==> config.mk <==
export PLATFORM = asap7
export DESIGN_NAME = fsm_seq_arbiter_flat
export DESIGN_NICKNAME = d
export VERILOG_FILES = /design/src/rtl/fsm_seq_arbiter_if.sv /design/src/rtl/fsm_seq_arbiter.sv /design/src/flat_wrapper.sv
export SDC_FILE = /design/constraint.sdc
export NUM_CORES = 1
export LEC_CHECK = 0
export BUFFER_PORTS_ARGS = -buffer_cell BUFx2_ASAP7_75t_R
export CORE_AREA = 2.5 2.5 11.1 9.2
export CORNER = BC
export CTS_CLUSTER_DIAMETER = 5
export DETAILED_ROUTE_END_ITERATION = 16
export DIE_AREA = 0 0 13.6 11.7
export PLACE_DENSITY_LB_ADDON = 0.12
export SLEW_MARGIN = 20
export SYNTH_ARGS = -nofsm -noshare
export SYNTH_HDL_FRONTEND = slang
export SYNTH_SLANG_ARGS = --single-unit
==> constraint.sdc <==
# times in ps, capacitances in fF
create_clock -name clk -period 420 [get_ports clk]
set_clock_uncertainty 10 [all_clocks]
set_input_delay 63 -clock clk [delete_from_list [all_inputs] [get_ports clk]]
set_output_delay 63 -clock clk [all_outputs]
set_load 2 [all_outputs]
==> src/rtl/fsm_seq_arbiter_if.sv <==
// Client/detector-side bundle of the shared-detector round-robin scheduler.
// The slave modport is the scheduler; the master modport is the environment
// (requesters, result consumer and the detector instance).
interface fsm_seq_arbiter_if #(
    parameter int NREQ    = 4,
    parameter int FRAME_W = 8,
    parameter int IDW     = $clog2(NREQ),
    parameter int CNTW    = $clog2(FRAME_W + 1)
);
    logic [NREQ-1:0]         req_i;
    logic [NREQ*FRAME_W-1:0] frame_i;
    logic [NREQ-1:0]         ack_o;
    logic                    det_clr_o;
    logic                    det_x_o;
    logic                    det_outp_i;
    logic                    rsp_valid_o;
    logic                    rsp_ready_i;
    logic [IDW-1:0]          rsp_id_o;
    logic [CNTW-1:0]         rsp_cnt_o;
    logic                    rsp_hit_o;
    logic                    busy_o;

    modport slave (
        input  req_i, frame_i, det_outp_i, rsp_ready_i,
        output ack_o, det_clr_o, det_x_o, rsp_valid_o, rsp_id_o,
               rsp_cnt_o, rsp_hit_o, busy_o
    );

    modport master (
        output req_i, frame_i, det_outp_i, rsp_ready_i,
        input  ack_o, det_clr_o, det_x_o, rsp_valid_o, rsp_id_o,
               rsp_cnt_o, rsp_hit_o, busy_o
    );
endinterface

==> src/rtl/fsm_seq_arbiter.sv <==
// Round-robin scheduler sharing one bit-serial detector between NREQ
// requesters. Each granted frame is run through the detector MSB-first after a
// one-cycle clear, the detector's output pulses are counted, and the count is
// returned tagged with the requester id.
module fsm_seq_arbiter #(
    parameter int NREQ    = 4,
    parameter int FRAME_W = 8,
    parameter int IDW     = $clog2(NREQ),
    parameter int CNTW    = $clog2(FRAME_W + 1)
) (
    input  logic              clk,
    input  logic              reset,   // asynchronous, active low
    fsm_seq_arbiter_if.slave  bus
);
    localparam int KW = $clog2(FRAME_W);
    localparam logic [KW-1:0] K_LAST = KW'(FRAME_W - 1);

    typedef enum logic [2:0] {
        S_IDLE,
        S_CLEAR,
        S_SHIFT,
        S_DRAIN,
        S_RESP
    } state_t;

    state_t              r_state;
    state_t              w_state_nxt;
    logic [IDW-1:0]      r_ptr;
    logic [IDW-1:0]      r_id;
    logic [FRAME_W-1:0]  r_shift;
    logic [KW-1:0]       r_k;
    logic [CNTW-1:0]     r_cnt;

    logic                w_any;
    logic [IDW-1:0]      w_gnt;
    logic [IDW-1:0]      w_idx;
    logic                w_det_clr;
    logic                w_det_x;
    logic [FRAME_W-1:0]  w_frames [NREQ];

    // Unpacked view of the flat frame bus so the granted frame is a plain index.
    for (genvar r = 0; r < NREQ; r++) begin : g_frames
        assign w_frames[r] = bus.frame_i[r*FRAME_W +: FRAME_W];
    end

    // Round-robin search: first pending request after the last grant, wrapping.
    always_comb begin
        // NOTE: every combinational output gets a default before any branch so
        // no path leaves it unassigned (which would infer a latch).
        w_any = 1'b0;
        w_gnt = '0;
        w_idx = '0;
        for (int i = 1; i <= NREQ; i++) begin
            w_idx = IDW'((int'(r_ptr) + i) % NREQ);
            if (!w_any && bus.req_i[w_idx]) begin
                w_any = 1'b1;
                w_gnt = w_idx;
            end
        end
    end

    // State register.
    always_ff @(posedge clk or negedge reset) begin
        if (!reset) begin
            r_state <= S_IDLE;
        end else begin
            r_state <= w_state_nxt;
        end
    end

    // Next-state and per-state detector controls.
    always_comb begin
        w_state_nxt = r_state;
        w_det_clr   = 1'b0;
        w_det_x     = 1'b0;
        unique case (r_state)
            S_IDLE:  if (w_any) w_state_nxt = S_CLEAR;
            S_CLEAR: begin
                w_det_clr   = 1'b1;
                w_state_nxt = S_SHIFT;
            end
            S_SHIFT: begin
                w_det_x = r_shift[FRAME_W-1];
                if (r_k == K_LAST) w_state_nxt = S_DRAIN;
            end
            S_DRAIN: w_state_nxt = S_RESP;
            S_RESP:  if (bus.rsp_ready_i) w_state_nxt = S_IDLE;
            default: w_state_nxt = S_IDLE;
        endcase
    end

    // Capture, serialisation and hit counting.
    always_ff @(posedge clk or negedge reset) begin
        // NOTE: sequential state uses non-blocking assignments so every
        // register samples pre-edge values regardless of statement order.
        if (!reset) begin
            r_ptr   <= IDW'(NREQ - 1);
            r_id    <= '0;
            r_shift <= '0;
            r_k     <= '0;
            r_cnt   <= '0;
        end else begin
            unique case (r_state)
                S_IDLE: begin
                    if (w_any) begin
                        r_ptr   <= w_gnt;
                        r_id    <= w_gnt;
                        r_shift <= w_frames[w_gnt];
                    end
                end
                S_CLEAR: begin
                    r_cnt <= '0;
                    r_k   <= '0;
                end
                S_SHIFT: begin
                    r_shift <= r_shift << 1;
                    r_k     <= r_k + 1'b1;
                    // Detector output is one cycle behind: shift cycle k sees
                    // the response to bit k-1, so cycle 0 has nothing to count.
                    if (r_k != '0 && bus.det_outp_i) r_cnt <= r_cnt + 1'b1;
                end
                S_DRAIN: begin
                    if (bus.det_outp_i) r_cnt <= r_cnt + 1'b1;
                end
                default: ;
            endcase
        end
    end

    // The ack is combinational in the grant cycle; gating with reset keeps it
    // low while reset is held even if requests are already pending.
    assign bus.ack_o       = (r_state == S_IDLE && w_any && reset)
                             ? (NREQ'(1) << w_gnt) : '0;
    assign bus.det_clr_o   = w_det_clr | ~reset;
    assign bus.det_x_o     = w_det_x;
    assign bus.rsp_valid_o = (r_state == S_RESP);
    assign bus.rsp_id_o    = r_id;
    assign bus.rsp_cnt_o   = r_cnt;
    assign bus.rsp_hit_o   = (r_cnt != '0);
    assign bus.busy_o      = (r_state != S_IDLE);
endmodule

==> src/flat_wrapper.sv <==
// flat-port wrapper written by rule: the top's interface ports become plain ports
module fsm_seq_arbiter_flat 
#(
    parameter int NREQ    = 4,
    parameter int FRAME_W = 8,
    parameter int IDW     = $clog2(NREQ),
    parameter int CNTW    = $clog2(FRAME_W + 1)
)
  (clk, reset, bus_req_i, bus_frame_i, bus_det_outp_i, bus_rsp_ready_i, bus_ack_o, bus_det_clr_o, bus_det_x_o, bus_rsp_valid_o, bus_rsp_id_o, bus_rsp_cnt_o, bus_rsp_hit_o, bus_busy_o);
  fsm_seq_arbiter_if #(.NREQ(NREQ), .FRAME_W(FRAME_W), .IDW(IDW), .CNTW(CNTW)) bus_i ();
  input  logic clk;
  input  logic reset;
  input wire logic [$bits(bus_i.req_i)-1:0] bus_req_i;
  input wire logic [$bits(bus_i.frame_i)-1:0] bus_frame_i;
  input wire logic [$bits(bus_i.det_outp_i)-1:0] bus_det_outp_i;
  input wire logic [$bits(bus_i.rsp_ready_i)-1:0] bus_rsp_ready_i;
  output wire logic [$bits(bus_i.ack_o)-1:0] bus_ack_o;
  output wire logic [$bits(bus_i.det_clr_o)-1:0] bus_det_clr_o;
  output wire logic [$bits(bus_i.det_x_o)-1:0] bus_det_x_o;
  output wire logic [$bits(bus_i.rsp_valid_o)-1:0] bus_rsp_valid_o;
  output wire logic [$bits(bus_i.rsp_id_o)-1:0] bus_rsp_id_o;
  output wire logic [$bits(bus_i.rsp_cnt_o)-1:0] bus_rsp_cnt_o;
  output wire logic [$bits(bus_i.rsp_hit_o)-1:0] bus_rsp_hit_o;
  output wire logic [$bits(bus_i.busy_o)-1:0] bus_busy_o;
  assign bus_i.req_i = bus_req_i;
  assign bus_i.frame_i = bus_frame_i;
  assign bus_i.det_outp_i = bus_det_outp_i;
  assign bus_i.rsp_ready_i = bus_rsp_ready_i;
  assign bus_ack_o = bus_i.ack_o;
  assign bus_det_clr_o = bus_i.det_clr_o;
  assign bus_det_x_o = bus_i.det_x_o;
  assign bus_rsp_valid_o = bus_i.rsp_valid_o;
  assign bus_rsp_id_o = bus_i.rsp_id_o;
  assign bus_rsp_cnt_o = bus_i.rsp_cnt_o;
  assign bus_rsp_hit_o = bus_i.rsp_hit_o;
  assign bus_busy_o = bus_i.busy_o;
  fsm_seq_arbiter #(.NREQ(NREQ), .FRAME_W(FRAME_W), .IDW(IDW), .CNTW(CNTW)) u_core (.clk(clk), .reset(reset), .bus(bus_i));
endmodule
-- Yosys cells after proc, flatten, opt, wreduce, memory -nomap -nowiden
Cells that the tools add are included.
- $add $sub $neg: 6
- magnitude comparators: 5
- equal/unequal tests: 10
- shift operators: 1
- muxes and demuxes: 32
- bitwise operators: 3
- reductions and logical operators: 20
- operators by type and width (cell ; count):
    $mux W8 ; 3
    $bmux W8 S2 ; 1
    $pmux W8 S2 ; 1
    $pmux W3 S5 ; 1
    $lt A2 B3 Y1 const B ; 4
    $mux W4 ; 3
    $pmux W4 S3 ; 1
    $mux W1 ; 10
    $mux W3 ; 3
    $reduce_bool A3 Y1 ; 3
    $bmux W1 S2 ; 4
    $mux W2 ; 4
    $eq A3 B2 Y1 const B ; 2
    $eq A3 B3 Y1 const B ; 2
    $logic_and A1 B1 Y1 ; 6
    $ne A2 B1 Y1 const B ; 3
    $pmux W3 S2 ; 1
    $reduce_and A3 Y1 ; 2
    $add A2 B1 Y2 const B ; 2
    $add A2 B2 Y2 const B ; 2
    $add A4 B1 Y4 const B ; 1
    $ne A2 B2 Y1 const B ; 2
    $reduce_and A2 Y1 ; 2
    $reduce_bool A2 Y1 ; 2
    10 further kinds ; 12
- bits in registers: 22
- input port bits: 40
- output and inout port bits: 15
- word-level logic and storage cells: 83

-- Logic depth before layout (Yosys ltp)
- depth in word-level cells: 19
- gate-level depth with buffers: 8
- depth with buffers taken out: 6

-- Least setup slack after synthesis
OpenSTA, ideal clock, no wires.
- path type: input port to output port
- start: input port bus_req_i[1]
- end: output port bus_ack_o[2]
- arrival: 168.2 ps
- required time: 347.0 ps
- setup slack: 178.8 ps
- cell stages on the path: 5
- buffers on the path: 2
- cells stage by stage: BUFx6f -> OA211x2 -> AOI21x1 -> BUFx3 -> AND5x1
- cells in the longest elaborated chain, start to end: 15
- elaborated cells between the ends (all ways): 26
- those cells by class: 1 x shift; 17 x mux; 8 x reduce/logical
- ends and longest elaborated chain (element ; RTL line ; RTL):
    from (decl) ; flat_wrapper.sv:13 ; input wire logic [$bits(bus_i.req_i)-1:0] bus_req_i;
    $bmux W1 S2 ; fsm_seq_arbiter.sv:55 ; if (!w_any && bus.req_i[w_idx]) begin
    $mux W1 (not written as such) ; fsm_seq_arbiter.sv:55 ;
    $mux W1 ; fsm_seq_arbiter.sv:55 ;
    $logic_not A1 Y1 ; fsm_seq_arbiter.sv:55 ;
    $logic_and A1 B1 Y1 ; fsm_seq_arbiter.sv:55 ;
    $mux W1 ; fsm_seq_arbiter.sv:55 ;
    $logic_not A1 Y1 ; fsm_seq_arbiter.sv:55 ;
    $logic_and A1 B1 Y1 ; fsm_seq_arbiter.sv:55 ;
    $mux W1 ; fsm_seq_arbiter.sv:55 ;
    $logic_not A1 Y1 ; fsm_seq_arbiter.sv:55 ;
    $logic_and A1 B1 Y1 ; fsm_seq_arbiter.sv:55 ;
    $mux W1 ; fsm_seq_arbiter.sv:55 ;
    $logic_and A1 B1 Y1 (2 in a row) ; fsm_seq_arbiter.sv:132 ; assign bus.ack_o = (r_state == S_IDLE && w_any && reset)
    $mux W4 * ; fsm_seq_arbiter.sv:133 ; ? (NREQ'(1) << w_gnt) : '0;
    to (decl) ; flat_wrapper.sv:17 ; output wire logic [$bits(bus_i.ack_o)-1:0] bus_ack_o;
Mark *: on every way between the ends. The rest lies on a longest branch, timed or not. The select of a mux whose other input is x is not followed.

-- Final worst setup path
- start: register u_core.r_ptr[0]
- end: output port bus_ack_o[3]
- cells in the longest elaborated chain, start to end: 16
- elaborated cells between the ends (all ways): 30
- those cells by class: 4 x add/sub; 1 x shift; 17 x mux; 8 x reduce/logical
- ends and longest elaborated chain (element ; RTL line ; RTL):
    from (decl) ; fsm_seq_arbiter.sv:28 ; logic [IDW-1:0] r_ptr;
    from (signal assigned) ; fsm_seq_arbiter.sv:97 ; r_ptr <= IDW'(NREQ - 1);
    from (signal assigned) ; fsm_seq_arbiter.sv:106 ; r_ptr <= w_gnt;
    $add A2 B1 Y2 ; fsm_seq_arbiter.sv:54 ; w_idx = IDW'((int'(r_ptr) + i) % NREQ);
    $bmux W1 S2 ; fsm_seq_arbiter.sv:55 ;
    $mux W1 (not written as such) ; fsm_seq_arbiter.sv:55 ;
    $mux W1 ; fsm_seq_arbiter.sv:55 ;
    $logic_not A1 Y1 ; fsm_seq_arbiter.sv:55 ;
    $logic_and A1 B1 Y1 ; fsm_seq_arbiter.sv:55 ;
    $mux W1 ; fsm_seq_arbiter.sv:55 ;
    $logic_not A1 Y1 ; fsm_seq_arbiter.sv:55 ;
    $logic_and A1 B1 Y1 ; fsm_seq_arbiter.sv:55 ;
    $mux W1 ; fsm_seq_arbiter.sv:55 ;
    $logic_not A1 Y1 ; fsm_seq_arbiter.sv:55 ;
    $logic_and A1 B1 Y1 ; fsm_seq_arbiter.sv:55 ;
    $mux W1 ; fsm_seq_arbiter.sv:55 ;
    $logic_and A1 B1 Y1 (2 in a row) ; fsm_seq_arbiter.sv:132 ;
    $mux W4 * ; fsm_seq_arbiter.sv:133 ;
Marks and branches as above.

==> impl_metrics.ini <==
[outcome]
status = completed

[logic_synthesis]
synth-simple-area-share_pct = 22.4
netlist_area_um2 = 24.8
synthCells = 193
ys_seq_elements = 22
syn_area_per_cell_um2 = 0.129
synth_compound_area_share_pct = 33.0
synth_comb_area_leader = compound AO/OA/AOI/OAI gates
yosysSeqAreaShare_pct = 33.6
synth_xor_area_share_pct = 0.647
yosysUniqueCellTypes = 29
ys_warn_count = 1
synth-adder-area-share_pct = 0

[sta]
final.setup.worst_slack_ps = 110
rsz0062_at_grt = no
whs_ps = 24.3
hold_viol_final = 0
fin_crit_ps = 310
finalSetupTns_ps = 0
slew_headroom_pct = 65.1
setup_viol = 0
drv_slew = 0
fmax_mhz = 3230
worst_pin_slew_ps = 112
finalCritPeriodShare_pct = 73.8

[die]
die_h_um = 11.7
fp.dieArea_um2 = 159
core_area_um2 = 55.3
num_io_pins = 55
rows = 24
initial_core_util_pct = 44.9
die_w_um = 13.6

[cells_and_area]
nets = 299
drive_gt1_share_pct = 36.6
fin_area_um2 = 30.0
seqCellArea_um2 = 8.34
fin_util_pct = 54.3
multi_input_area_um2 = 13.9
fill_cells = 307
layout_commonest_cell = BUFx2
final_cell_mix = BUFx2 (57), INVx1 (27), DFFASRHQNx1 (22), TIEHIx1 (22), AND3x1 (18)
areaGrowthSynthToFinish_pct = 21.0
final_cell_count_no_fill = 305
n_antenna_cell = 0

[placed_design]
routabilityCongestion = 0.538
numPlacedInstances = 302
dp_hpwl_um = 509
placed_area_um2 = 29.8
io_buffer_count = 54
preCtsSetupSlack_ps = 120

[worst_setup_path]
rrSetupSlack_ps = 154
r2r-start = u_core.r_state[1]
critPathKind = flip-flop to output pin
required_ps = 347
rr_worst_depth = 6
r2r-end = u_core.r_shift[5]
endpoint_kind = output pin
cp_max_fo = 13
critPathArrivalTime_ps = 237
startpoint_type = flip-flop

[global_routing]
first_global_vias = 1900
grt_overflow = 0
grt_max_degree = 28
grt_use_total_pct = 4.86
grt_pass1_wl_um = 986

[clock_network]
clock_sinks = 22
cts.clk_slew.worst_paths_ps = 27
cts_root_buf = BUFx2
cts_tree = built
cts_resized = 0
htreeDepth = 1
cts_made_buffers = 3
hold_buffers = 0
post-cts-setup-buffer-count = 0
clockBufferDepth = 2
clk_latency_ps = 35

[power]
power_uw = 595
comb_power_share_pct = 63.8
leakagePower_nw = 13.8
p_int_uw = 330
netSwitchingFraction_pct = 44.5
switching_power_uw = 265
power_frac_seq_pct = 30.6
p_clk_share_pct = 5.6
ir_drop_v = 0.00373
p_per_area_nw_per_um2 = 19800

[route]
dr.pass1.iters = 4
via_count = 2060
antenna_left = 0
vias_per_cell = 6.75
drc = 0
drt_iter0_drc = 97
wl_per_cell_um = 2.09
postRouteWirelength_um = 636

[flow_run]
maxCapViolCount = 0

[hold_path]
hold_class = input pin to async pin
## logic make-up after synthesis
kind of cell           count (synthesis)
flip-flops                            22
buffers and inverters                 42
other                                  1
AO/OA/AOI/OAI                         66
AND/OR/NAND/NOR                       61
XOR/XNOR                               1
## critical path, cell delays in order, from the launching register on
cell	delay, ps
DFFASRHQNx1	63
AO22x1	25
NAND2x1	26
NAND2x1	43
AND4x1	28
BUFx2	16
## synthesized netlist by cell type, drive strengths merged
library cell   n  area share (%)
AO211          6             5.6
DFFASRHQN     22              34
AOI21          5             2.4
OR3            6             2.1
AO32           1            0.47
AND2           4             1.4
AO221          8             4.7
XNOR2          1            0.65
OA21           6             2.5
OR2            3             1.1
NAND2          9             3.2
AND4           3             1.2
AOI211         1            0.71
AND5           2            0.94
OA222          1            0.71
AO22           2             1.1
OAI21          4             1.9
AO21          17             6.0
INV           28             5.0
TIEHI          1            0.18
NOR2          12             4.2
OR4            3             1.2
AND3          18             6.3
OA211         15             7.1
NAND3          1            0.65
BUF           14             5.1
## sequential cells by signal, summed over array words and instances (netlist names)
name,cells
u_core.bus.rsp_cnt_o,4
u_core.r_ptr,2
u_core.r_shift,8
u_core.bus.rsp_id_o,2
u_core.r_k,3
u_core.r_state,3
## cell type report
type	instances	area share (%)
Timing Repair Buffer	54	13.1
Multi-Input combinational cell	128	46.4
Tie cell	22	3.21
Sequential cell	22	27.8
Inverter	28	4.13
Clock buffer	3	0.729
Tap cell	48	4.66
## metal layers
metal  vias to the layer above  GRT usage (%)  routed length, um
M7                           -              0                  0
M1                         796              -                  -
M2                        1085           11.2                246
M5                           0           2.13                 44
M4                          26           3.76                111
M6                           0              0                  0
M3                         153           7.22                234
## power groups by stage
| stage | logic [mW] | clock network (mW) | registers, mW |
|---|---|---|---|
| 6_report | 0.379 | 0.0333 | 0.182 |
| 4_1_cts | 0.382 | 0.0341 | 0.182 |
| 3_5_place_dp | 0.380 | 0 | 0.185 |
| 3_3_place_gp | 0.379 | 0 | 0.185 |
| 2_1_floorplan | 0.376 | 0 | 0.156 |
| 5_1_grt | 0.400 | 0.0364 | 0.186 |
## how the worst max path moves through the flow
stage                                from      endpoint  slack (ps)  depth (start not counted)
after floorplan              bus_req_i[1]  bus_ack_o[2]         179                          5
after global placement       bus_req_i[0]  bus_ack_o[3]         125                          7
after detailed placement     bus_req_i[0]  bus_ack_o[3]         120                          7
after CTS                 u_core.r_ptr[0]  bus_ack_o[3]         109                          5
after global routing      u_core.r_ptr[0]  bus_ack_o[3]          98                          5
final                     u_core.r_ptr[0]  bus_ack_o[3]         110                          5
No activity file was read; power rests on OpenSTA's default activity.
